==> src/rtl/cpu_pkg.sv <==
// Shared definitions for the 8-bit core: program-counter geometry and sequencer states.
package cpu_pkg;

    localparam int              PC_W     = 8;
    localparam logic [PC_W-1:0] RESET_PC = 8'h00;

    typedef enum logic [1:0] {
        RUN   = 2'd0,
        HALT  = 2'd1,
        FAULT = 2'd2
    } seq_state_t;

endpackage

==> src/rtl/ret_stack.sv <==
// Return-address LIFO. Contents are never cleared; only the stack pointer resets.
module ret_stack #(
    parameter int W     = 8,
    parameter int DEPTH = 4
) (
    input  logic         clk,
    input  logic         rst,
    input  logic         push,
    input  logic         pop,
    input  logic [W-1:0] din,
    output logic [W-1:0] dout,
    output logic         full,
    output logic         empty
);

    localparam int AW  = $clog2(DEPTH);
    localparam int SPW = AW + 1;

    logic [W-1:0]   mem_q [DEPTH];
    logic [SPW-1:0] sp_q, sp_d;
    logic [AW-1:0]  wr_idx, top_idx;
    logic           do_push, do_pop;

    assign full    = (sp_q == SPW'(DEPTH));
    assign empty   = (sp_q == '0);
    assign do_pop  = pop && !empty;
    assign do_push = push && !full && !do_pop;
    assign wr_idx  = sp_q[AW-1:0];
    assign top_idx = sp_q[AW-1:0] - AW'(1);
    assign dout    = mem_q[top_idx];

    always_comb begin
        sp_d = sp_q;
        if (do_pop) begin
            sp_d = sp_q - SPW'(1);
        end else if (do_push) begin
            sp_d = sp_q + SPW'(1);
        end
    end

    always_ff @(posedge clk) begin
        if (rst) begin
            sp_q <= '0;
        end else begin
            sp_q <= sp_d;
        end
    end

    always_ff @(posedge clk) begin
        if (do_push) begin
            mem_q[wr_idx] <= din;
        end
    end

endmodule

==> src/rtl/fetch_sequencer.sv <==
// Next-PC generator: registered pc, RUN/HALT/FAULT control and a return-address stack.
module fetch_sequencer
    import cpu_pkg::*;
#(
    parameter int                       PC_W     = cpu_pkg::PC_W,
    parameter int                       DEPTH    = 4,
    parameter logic [cpu_pkg::PC_W-1:0] RESET_PC = cpu_pkg::RESET_PC
) (
    input  logic            clk,
    input  logic            rst,
    input  logic            stall,
    input  logic            branch,
    input  logic [PC_W-1:0] offset,
    input  logic            call,
    input  logic            ret,
    input  logic [PC_W-1:0] target,
    input  logic            halt,
    output logic [PC_W-1:0] pc,
    output logic            stack_full,
    output logic            stack_empty,
    output logic            halted,
    output logic            fault
);

    seq_state_t      state_q, state_d;
    logic [PC_W-1:0] pc_q, pc_d;
    logic [PC_W-1:0] pc_inc;
    logic [PC_W-1:0] stk_top;
    logic            stk_push, stk_pop;
    logic            stk_full, stk_empty;

    assign pc_inc = pc_q + PC_W'(1);

    ret_stack #(
        .W     (PC_W),
        .DEPTH (DEPTH)
    ) u_ret_stack (
        .clk   (clk),
        .rst   (rst),
        .push  (stk_push),
        .pop   (stk_pop),
        .din   (pc_inc),
        .dout  (stk_top),
        .full  (stk_full),
        .empty (stk_empty)
    );

    // Priority: stall > halt > ret > call > branch > sequential.
    always_comb begin
        state_d  = state_q;
        pc_d     = pc_q;
        stk_push = 1'b0;
        stk_pop  = 1'b0;
        if (state_q == RUN && !stall) begin
            if (halt) begin
                state_d = HALT;
            end else if (ret) begin
                if (stk_empty) begin
                    state_d = FAULT;
                end else begin
                    pc_d    = stk_top;
                    stk_pop = 1'b1;
                end
            end else if (call) begin
                if (stk_full) begin
                    state_d = FAULT;
                end else begin
                    pc_d     = target;
                    stk_push = 1'b1;
                end
            end else if (branch) begin
                pc_d = pc_q + offset;
            end else begin
                pc_d = pc_inc;
            end
        end
    end

    always_ff @(posedge clk) begin
        if (rst) begin
            state_q <= RUN;
            pc_q    <= RESET_PC;
        end else begin
            state_q <= state_d;
            pc_q    <= pc_d;
        end
    end

    assign pc          = pc_q;
    assign stack_full  = stk_full;
    assign stack_empty = stk_empty;
    assign halted      = (state_q == HALT);
    assign fault       = (state_q == FAULT);

endmodule

==> config.mk <==
export PLATFORM = asap7
export DESIGN_NAME = fetch_sequencer
export DESIGN_NICKNAME = d
export VERILOG_FILES = /design/src/rtl/cpu_pkg.sv /design/src/rtl/ret_stack.sv /design/src/rtl/fetch_sequencer.sv
export SDC_FILE = /design/constraint.sdc
export NUM_CORES = 1
export LEC_CHECK = 0
export ABC_CLOCK_PERIOD_IN_PS = 420
export BUFFER_PORTS_ARGS = -buffer_cell BUFx2_ASAP7_75t_R
export CAP_MARGIN = 5
export CORE_MARGIN = 1
export CORE_UTILIZATION = 50
export CORNER = BC
export CTS_CLUSTER_SIZE = 25
export DETAILED_ROUTE_END_ITERATION = 12
export HOLD_SLACK_MARGIN = 6.0
export PLACE_DENSITY = 0.77
export SYNTH_ARGS = -nofsm -noshare
export SYNTH_HDL_FRONTEND = slang
export SYNTH_SLANG_ARGS = --single-unit
==> constraint.sdc <==
# times in ps, capacitances in fF
create_clock -name clk -period 420 [get_ports clk]
set_input_delay 21 -clock clk [delete_from_list [all_inputs] [get_ports clk]]
set_output_delay 21 -clock clk [all_outputs]
set_load 1 [all_outputs]
==> reports/results.ini, run 1 <==
[status]
status=finished clean

[synth]
postSynthCellCount=331
synth-main-ff-cell=DFFHQNx1
ys_warn_count=1
yosysSeqAreaShare=0.320
synth_area_per_cell_um2=0.124
synth_seq_cells=45
synth.lib_cells_used.distinct=34
netlist_area_um2=41.0
synth_nets=355
async_flop_share=0

[clocking]
cts_tree=built
cts_max_level=2
numCtsBuffers=5
clkSinkCount=45
cts_buffer_depth=2
postCtsHoldBufs=3
ctsResizeCount=0
cts.reportedPaths.clkPinSlew_ps=32
postCtsSetupRepairBufs=0
cts_root_buffer=BUFx2
clk_latency_ps=42

[hold_path]
hold_path.class=input port to flip-flop
hold_path_depth=4

[place]
place_inst=411
dp_hpwl_um=629
gp_congestion=0.584
port_buffers=34
place_ws_ps=149
place_area_um2=43.8

[timing]
drv_slew=0
rsz0062_at_grt=false
final.setup.worst_slack_ps=151
max-slew-margin-rel=0.659
hold_viol=0
worst_pin_slew_ps=109
layout_min_cycle_time_ps=269
post-route-period-util=0.641
clock_skew_ps=4.31
hold_slack_ps=9.62
setup_viol=0
setup_tns_ps=0
fmaxAchievable_mhz=3710

[power_and_ir_drop]
power_mw=0.430
power_density_mw_per_mm2=9570
internal-power_mw=0.314
p_switching_mw=0.117
switching_share=0.271
seq_power_share=0.479
vdd_drop_max_v=0.00247
p_leak_nw=30.3
clockPowerShare=0.258
pwr-share-comb=0.263

[detailed_routing]
drtPass1Iterations=4
wl_um=822
first_iter_violations=108
via_per_inst=7.18
vias=3028
drc=0
ant_nets=0
routedWlPerCell_um=1.95

[setup_path]
crit_required_ps=454
r2r_setup_slack_ps=151
crit_path_max_fanout=10
worst_setup_path_start_kind=flip-flop
worstPathArrival_ps=304
end_kind=flip-flop
critPathKind=flip-flop to flip-flop
worst-r2r-cell-count=10

[grt]
grt_pass1_wl_mm=1.33
grt_max_degree=18
grt_pass1_vias=2863
grt_use_total=0.0838
overflow=0

[floorplanning]
placementRows=33
dieArea_um2=122
ios=35
initial_core_util=0.510
coreArea_um2=80.4
die_w_um=11.1
die_h_um=11.1

[final_layout]
fin_nets=379
utilization=0.560
stdcell_count=422
drive_gt1_frac=0.452
antennaDiodeCount=0
final_area_um2=45.0
syn_to_final_growth_pct=9.75

[flow_run]
cap_viol_max_count=0

## cell usage after synthesis (2+ instances only)
master	count	area share
AND2x2	22	0.047
AND3x1	9	0.019
AND4x1	2	0.0050
AO21x1	26	0.056
AO221x1	2	0.0071
AO222x2	2	0.0085
AO22x1	4	0.013
AOI21x1	4	0.011
BUFx2	17	0.030
DFFHQNx1	45	0.32
INVx1	28	0.030
MAJx2	4	0.013
NAND2x1	39	0.083
NOR2x1	12	0.026
OA211x2	16	0.046
OA21x2	34	0.085
OA222x2	5	0.021
OAI21x1	5	0.014
OR2x2	11	0.023
OR3x1	10	0.021
OR4x1	6	0.015
XNOR2x2	12	0.047
XOR2x2	5	0.020
## state kept, by name, summed over array words and instances (netlist names)
| signal | cells |
|---|---|
| state_q | 2 |
| u_ret_stack.sp_q | 3 |
| u_ret_stack.mem_q | 32 |
| pc | 8 |
## layout make-up
class	count	area, um^2
Fill cell	438	35.4
Multi-Input combinational cell	238	25.0
Sequential cell	45	13.1
Timing Repair Buffer	37	2.70
Tap cell	66	1.92
Inverter	28	1.22
Clock buffer	7	0.919
Clock inverter	1	0.0729
## path summary, 6_finish.rpt
kind / start / endpoint
max reg2reg: pc[0]$_SDFFE_PP0P_ / pc[6]$_SDFFE_PP0P_
min: stall / state_q[0]$_SDFFE_PP0P_
min reg2reg: u_ret_stack.mem_q[0][2]$_DFFE_PP_ / u_ret_stack.mem_q[0][2]$_DFFE_PP_
max: pc[0]$_SDFFE_PP0P_ / pc[6]$_SDFFE_PP0P_
## worst max-delay path, stage by stage (launching register included)
cell and delay [ps]:
DFFHQNx1 65, INVx1 22, AND2x2 22, FAx1 21
INVx1 12, MAJx2 23, AO221x1 20, OA211x2 26
XNOR2x2 21, OA21x2 14, AO21x2 14
## cells in the final DEF (no fill, tap or decap), drive strengths merged, types with 4 or more instances in the layout
cell type and instances:
AND2 23, AND3 9, AO21 27, AO22 4, AOI21 4, BUF 44
DFFHQN 45, INV 29, MAJ 4, NAND2 39, NOR2 12, OA21 34
OA211 16, OA222 5, OAI21 5, OR2 11, OR3 11, OR4 6
XNOR2 12, XOR2 5
## routing by layer
metal	share of wire	up-vias	wire, um	global-route usage
M1	-	1183	-	-
M2	0.40	1611	327	0.200
M3	0.47	205	390	0.164
M4	0.097	29	80	0.0177
M5	0.029	0	24	0.0259
M6	0	0	0	0
M7	0	-	0	0
## cells by family after synthesis
family | share of synthesized area
XOR/XNOR | 0.0665
adder cells (fa/ha/maj) | 0.0178
AND/OR/NAND/NOR | 0.249
AO/OA/AOI/OAI | 0.277
buffers and inverters | 0.0694
flip-flops | 0.320
## power groups by stage
stage	Combinational, mW	Sequential (mW)	Clock [mW]
final	0.113	0.206	0.111
after global routing	0.118	0.207	0.115
after CTS	0.113	0.206	0.111
after detailed placement	0.112	0.212	0
after global placement	0.112	0.212	0
after floorplan	0.0997	0.209	0
(Power assumes the default switching activity.)
==> run 2, diff against run 1 <==
--- a/config.mk
+++ b/config.mk
@@ -5,7 +5,7 @@
 export SDC_FILE = /design/constraint.sdc
 export NUM_CORES = 1
 export LEC_CHECK = 0
-export ABC_CLOCK_PERIOD_IN_PS = 420
+export ABC_CLOCK_PERIOD_IN_PS = 245
 export BUFFER_PORTS_ARGS = -buffer_cell BUFx2_ASAP7_75t_R
 export CAP_MARGIN = 5
 export CORE_MARGIN = 1
@@ -14,7 +14,7 @@
 export CTS_CLUSTER_SIZE = 25
 export DETAILED_ROUTE_END_ITERATION = 12
 export HOLD_SLACK_MARGIN = 6.0
-export PLACE_DENSITY = 0.77
+export PLACE_DENSITY = 0.8
 export SYNTH_ARGS = -nofsm -noshare
 export SYNTH_HDL_FRONTEND = slang
 export SYNTH_SLANG_ARGS = --single-unit
==> constraint.sdc (replaced) <==
# times in ps, capacitances in fF
create_clock -name clk -period 245 [get_ports clk]
set_input_delay 12.25 -clock clk [delete_from_list [all_inputs] [get_ports clk]]
set_output_delay 12.25 -clock clk [all_outputs]
set_load 1 [all_outputs]
==> reports/results.ini, run 2 (synthesis results as in run 1) <==
[detailed_routing]
wl_m3_um=407  ; +4.4%
m4_length_um=72  ; -10%
drtPass1Iterations=3  ; -1
drc=0  ; unchanged
vias=3120  ; +3.0%
first_iter_violations=49  ; -55%
ant_nets=0  ; unchanged
routedWlPerCell_um=1.91  ; -2.1%
m2Wirelength_um=336  ; +2.8%
wl_um=839  ; +2.1%
via_per_inst=7.09  ; -1.2%

[setup_path]
critPathKind=flip-flop to flip-flop
regToRegEndpoint=pc[4]$_SDFFE_PP0P_
r2r-start=pc[0]$_SDFFE_PP0P_
worst_setup_path_start_kind=flip-flop
crit_path_max_fanout=2  ; -8
worst-r2r-cell-count=11  ; +1
r2r_setup_slack_ps=8  ; -143 ps
end_kind=flip-flop
crit_required_ps=284  ; -170 ps
worstPathArrival_ps=277  ; -27 ps

[clocking]
postCtsSetupRepairBufs=0  ; unchanged
cts_max_level=2  ; unchanged
cts_buffer_depth=2  ; unchanged
clkSinkCount=45  ; unchanged
ctsResizeCount=0  ; unchanged
numCtsBuffers=5  ; unchanged
cts_root_buffer=BUFx2
postCtsHoldBufs=6  ; +3
cts_tree=built
cts.reportedPaths.clkPinSlew_ps=37  ; +5 ps
clk_latency_ps=45  ; +3 ps

[floorplanning]
die_h_um=11.1  ; unchanged
coreArea_um2=80.4  ; unchanged
initial_core_util=0.510  ; unchanged
die_w_um=11.1  ; unchanged
dieArea_um2=122  ; unchanged
placementRows=33  ; unchanged
ios=35  ; unchanged

[hold_path]
hold_path.class=input port to flip-flop
holdPathEnd=pc[3]$_SDFFE_PP0P_
hold_path_depth=4  ; unchanged
hp-start=rst

[timing]
worst_pin_slew_ps=88.6  ; -20.5 ps
fmaxAchievable_mhz=4210  ; +13%
post-route-period-util=0.969  ; +0.328
setup_tns_ps=0  ; unchanged
hold_viol=0  ; unchanged
hold_slack_ps=9.26  ; -0.364 ps
clock_skew_ps=4.56  ; +0.246 ps
setup_viol=0  ; unchanged
drv_slew=0  ; unchanged
max-slew-margin-rel=0.723  ; +0.0639
rsz0062_at_grt=false
layout_min_cycle_time_ps=237  ; -31.8 ps

[final_layout]
stdcell_count=440  ; +4.3%
fin_nets=397  ; +4.7%
fill_cells=457  ; +4.3%
layout_common_cells=45 x BUFx2, 45 x DFFHQNx1, 39 x NAND2x1
largest_reg_flops=32  ; unchanged
antennaDiodeCount=0  ; unchanged
regMostFlops=u_ret_stack.mem_q
drive_gt1_frac=0.481  ; +0.0290
syn_to_final_growth_pct=13.4

[place]
port_buffers=34  ; unchanged
gp_congestion=0.589  ; +0.80%
place_inst=426  ; +3.6%
dp_hpwl_um=638  ; +1.5%

[power_and_ir_drop]
p_leak_nw=32.0  ; +5.6%
vdd_drop_max_v=0.00399  ; +62%
power_mw=0.710  ; +65%
power_density_mw_per_mm2=15300  ; +60%

[flow_run]
cap_viol_max_count=0  ; unchanged

[status]
status=finished clean

[grt]
grt_pass1_vias=2897  ; +1.2%
grt_pass1_wl_mm=1.35  ; +1.4%
grt_max_degree=18  ; unchanged
grt_use_total=0.0854  ; +0.00155
overflow=0  ; unchanged

==> run 2: how the worst max path moves through the flow <==
stage,start,endpoint,slack (ps),cells past startpoint
global placement,pc[0]$_SDFFE_PP0P_,pc[6]$_SDFFE_PP0P_,15,8
finish,pc[0]$_SDFFE_PP0P_,pc[4]$_SDFFE_PP0P_,8,11
floorplan,pc[0]$_SDFFE_PP0P_,pc[2]$_SDFFE_PP0P_,2,11
global route,pc[0]$_SDFFE_PP0P_,pc[4]$_SDFFE_PP0P_,1,11
CTS,pc[0]$_SDFFE_PP0P_,pc[4]$_SDFFE_PP0P_,8,11
detailed placement,pc[0]$_SDFFE_PP0P_,pc[6]$_SDFFE_PP0P_,12,8
==> run 2: metrics by stage <==
stage | setup WS, ps | cell area (um^2) | utilization
after floorplan | 2.36 | 41.0 | -
after global placement | 15.2 | 45.1 | 0.561
after detailed placement | 11.9 | 45.1 | 0.561
after CTS | 7.86 | 46.5 | 0.578
after global routing | 1.34 | 46.5 | 0.578
final | 7.51 | 46.5 | 0.578
==> run 2: layout make-up <==
class / instances / area [um^2] / share of cell area
multi-input cells: 238 / 25.0 / 0.538
inverters: 28 / 1.24 / 0.0267
well taps: 66 / 1.92 / 0.0414
flip-flops and latches: 45 / 13.1 / 0.282
clock inverters: 3 / 0.583 / 0.0126
clock buffers: 5 / 0.365 / 0.00784
repair buffers: 55 / 4.23 / 0.0910
==> run 2: power by group <==
part	internal (mW)	total (mW)	switching (mW)
Combinational	0.122	0.203	0.0810
Sequential	0.327	0.350	0.0233
Clock	0.0426	0.157	0.114
==> run 2: per-layer routing <==
layer  GRT usage  share of wire  up-vias
M6             0              0        0
M5        0.0239          0.029        0
M7             0              0        -
M1             -              -     1219
M2         0.201           0.40     1719
M3         0.170           0.49      149
M4        0.0204          0.086       33
==> run 2: critical path: stages, from the launching register on <==
cell and delay (ps):
DFFHQNx1 47, INVx2 9, AND2x2 17, FAx1 18
INVx1 13, MAJx2 21, AO21x1 15, XNOR2x2 24
AO21x1 15, AO222x2 30, AOI211x1 10, BUFx2 14
==> run 3, diff against run 2 <==
--- a/config.mk
+++ b/config.mk
@@ -5,6 +5,7 @@
 export SDC_FILE = /design/constraint.sdc
 export NUM_CORES = 1
 export LEC_CHECK = 0
+export ABC_AREA = 1
 export ABC_CLOCK_PERIOD_IN_PS = 245
 export BUFFER_PORTS_ARGS = -buffer_cell BUFx2_ASAP7_75t_R
 export CAP_MARGIN = 5
==> reports/results.ini, run 3 <==
[detailed_routing]
drc=0  ; unchanged
first_iter_violations=130  ; +170%
wl_m3_um=404  ; -0.74%
m2Wirelength_um=324  ; -3.6%
drtPass1Iterations=4  ; +1
ant_nets=0  ; unchanged
routedWlPerCell_um=1.68  ; -12%
vias=3183  ; +2.0%
m4_length_um=74  ; +2.8%
via_per_inst=6.48  ; -8.6%
wl_um=825  ; -1.7%

[place]
place_area_um2=47.3  ; +4.9%
dp_hpwl_um=647  ; +1.5%
place_ws_ps=26.9  ; +15.0 ps
port_buffers=34  ; unchanged
gp_congestion=0.567  ; -3.7%

[final_layout]
layout_common_cells=58 x INVx1, 57 x BUFx2, 49 x AO21x1
utilization=0.577  ; -0.00169
drive_gt1_frac=0.298  ; -0.183
antennaDiodeCount=0  ; unchanged
fin_nets=446  ; +12%
regArea_um2=13.1  ; unchanged
fill_cells=456  ; -0.22%
regMostFlops=u_ret_stack.mem_q
syn_to_final_growth_pct=12.4
final_common_cell=INVx1
largest_reg_flops=32  ; unchanged
final_area_um2=49.2  ; +5.8%
multiInputGateArea_um2=25.9  ; +3.4%

[synth]
synth.lib_cells_used.distinct=33  ; -2.9%
synth_area_per_cell_um2=0.118  ; -5.0%
netlist_top_cells_count=58 x INVx1, 49 x AO21x1, 45 x DFFHQNx1
synthAdderAreaFrac=0.00467  ; -0.0131
synth_top_cell_by_area=DFFHQNx1
postSynthCellCount=372  ; +12%
yosysMostFrequentCell=INVx1
yosys-top-cells-area=DFFHQNx1 30%, AO21x1 9.8%, NOR2x1 7.0%
yosysSeqAreaShare=0.300  ; -0.0203
synth.top_cell.area_share=0.300  ; -0.0203
synth-main-ff-cell=DFFHQNx1
netlist_area_um2=43.7  ; +6.8%
async_flop_share=0  ; unchanged
synthSimpleGateAreaFrac=0.255  ; +0.00658
synth_nets=396  ; +12%
synth_xor_area_frac=0.0623  ; -0.00421
ys_warn_count=1  ; unchanged
synth_seq_cells=45  ; unchanged
synth_comb_area_leader=compound AO/OA/AOI/OAI gates
synth_compound_area_frac=0.269  ; -0.00856

[timing]
post-route-period-util=0.901  ; -0.0680
final.setup.worst_slack_ps=24.2  ; +16.7 ps
fmaxAchievable_mhz=4530  ; +7.5%
layout_min_cycle_time_ps=221  ; -16.7 ps
max-slew-margin-rel=0.764  ; +0.0410
clock_skew_ps=4.72  ; +0.163 ps
drv_slew=0  ; unchanged
hold_viol=0  ; unchanged
worst_pin_slew_ps=75.5  ; -13.1 ps
setup_viol=0  ; unchanged
hold_slack_ps=6.24  ; -3.02 ps
setup_tns_ps=0  ; unchanged
rsz0062_at_grt=false

[grt]
use_m2=0.191  ; -0.00997
overflow=0  ; unchanged
top_usage_layer=M2
gr-usage-m3=0.171  ; +0.000906
grt_pass1_wl_mm=1.37  ; +1.3%
grt_use_m4=0.0204  ; +0.0000728
grt_pass1_vias=3026  ; +4.5%
grt_max_degree=20  ; +2
grt_use_total=0.0830  ; -0.00239

[clocking]
clk_latency_ps=42  ; -2 ps
cts.reportedPaths.clkPinSlew_ps=31  ; -6 ps
cts_root_buffer=BUFx2
cts_tree=built
numCtsBuffers=5  ; unchanged
cts_max_level=2  ; unchanged
ctsResizeCount=0  ; unchanged
postCtsSetupRepairBufs=0  ; unchanged
postCtsHoldBufs=17  ; +11
clkSinkCount=45  ; unchanged
cts_buffer_depth=2  ; unchanged

[setup_path]
crit_required_ps=277  ; -8 ps
critPathKind=flip-flop to flip-flop
cp_top_family=simple AND/OR/NAND/NOR gates
worstPathArrival_ps=252  ; -24 ps
cp_num_buf_inv=2  ; -1
end_kind=flip-flop
worst_setup_path_start_kind=flip-flop
path_cells=AND3x1 -> AOI21x1 -> NOR2x2 -> NOR2x2 -> INVx6 -> AOI211x1 -> OAI21x1 -> BUFx2 -> AOI21x1
slowest_delay_ps=61  ; +14 ps
crit_path_max_fanout=10  ; +8
crit_path_top_delay_cell=DFFHQNx1

[floorplanning]
dieArea_um2=129  ; +5.5%
placementRows=34  ; +3.0%
die_w_um=11.4  ; +2.7%
die_h_um=11.4  ; +2.7%
initial_core_util=0.513  ; +0.00310
ios=35  ; unchanged
coreArea_um2=85.3  ; +6.1%

[power_and_ir_drop]
p_leak_nw=31.6  ; -1.1%
vdd_drop_max_v=0.00366  ; -8.4%
power_density_mw_per_mm2=12700  ; -17%

[hold_path]
hold_path.class=input port to flip-flop

[status]
status=finished clean

[flow_run]
cap_viol_max_count=0  ; unchanged

-- run 3: metrics by stage --
| stage | instances | total power, mW |
|---|---|---|
| floorplan | 372 | 0.470 |
| global route | 491 | 0.644 |
| finish | 491 | 0.625 |
| global placement | 466 | 0.493 |
| CTS | 491 | 0.627 |
| detailed placement | 466 | 0.495 |
-- run 3: layout make-up --
type,count,share of cell area
multi-input combinational,243,0.526
clock inverter,2,0.00356
sequential,45,0.267
tap,68,0.0403
clock buffer,6,0.00890
inverter,68,0.0647
timing repair buffer,59,0.0899
-- run 3: path summary, 6_finish.rpt --
| path | cells past startpoint | end | startpoint | slack, ps |
|---|---|---|---|---|
| max | 9 | pc[7]$_SDFFE_PP0P_ | u_ret_stack.sp_q[1]$_SDFFE_PP0P_ | 24 |
| min | 6 | pc[4]$_SDFFE_PP0P_ | target[4] | 6 |
| max reg2reg | 9 | pc[7]$_SDFFE_PP0P_ | u_ret_stack.sp_q[1]$_SDFFE_PP0P_ | 24 |
| min reg2reg | 2 | u_ret_stack.mem_q[3][5]$_DFFE_PP_ | u_ret_stack.mem_q[3][5]$_DFFE_PP_ | 44 |
-- run 3: worst min-delay path, stage by stage --
cell     delay [ps]
BUFx2            10
BUFx2            13
NOR2x1            8
AOI21x1           7
OAI21x1           5
AOI21x1           6
-- run 3: power by group --
| group | internal (mW) | switching [mW] | total, mW |
|---|---|---|---|
| logic | 0.0750 | 0.0890 | 0.164 |
| registers | 0.311 | 0.0155 | 0.326 |
| clock network | 0.0391 | 0.0961 | 0.135 |
| total | 0.425 | 0.201 | 0.625 |
-- run 3: layer usage --
layer | vias to the layer above | part of all wire
M3 | 157 | 0.49
M7 | - | 0
M1 | 1297 | -
M6 | 0 | 0
M5 | 0 | 0.025
M4 | 22 | 0.090
M2 | 1707 | 0.39
-- run 3: cell families after synthesis --
| family | after synthesis |
|---|---|
| adder cells (fa/ha/maj) | 1 |
| AND/OR/NAND/NOR | 114 |
| XOR/XNOR | 17 |
| flip-flops | 45 |
| AO/OA/AOI/OAI | 111 |
| buffers and inverters | 84 |
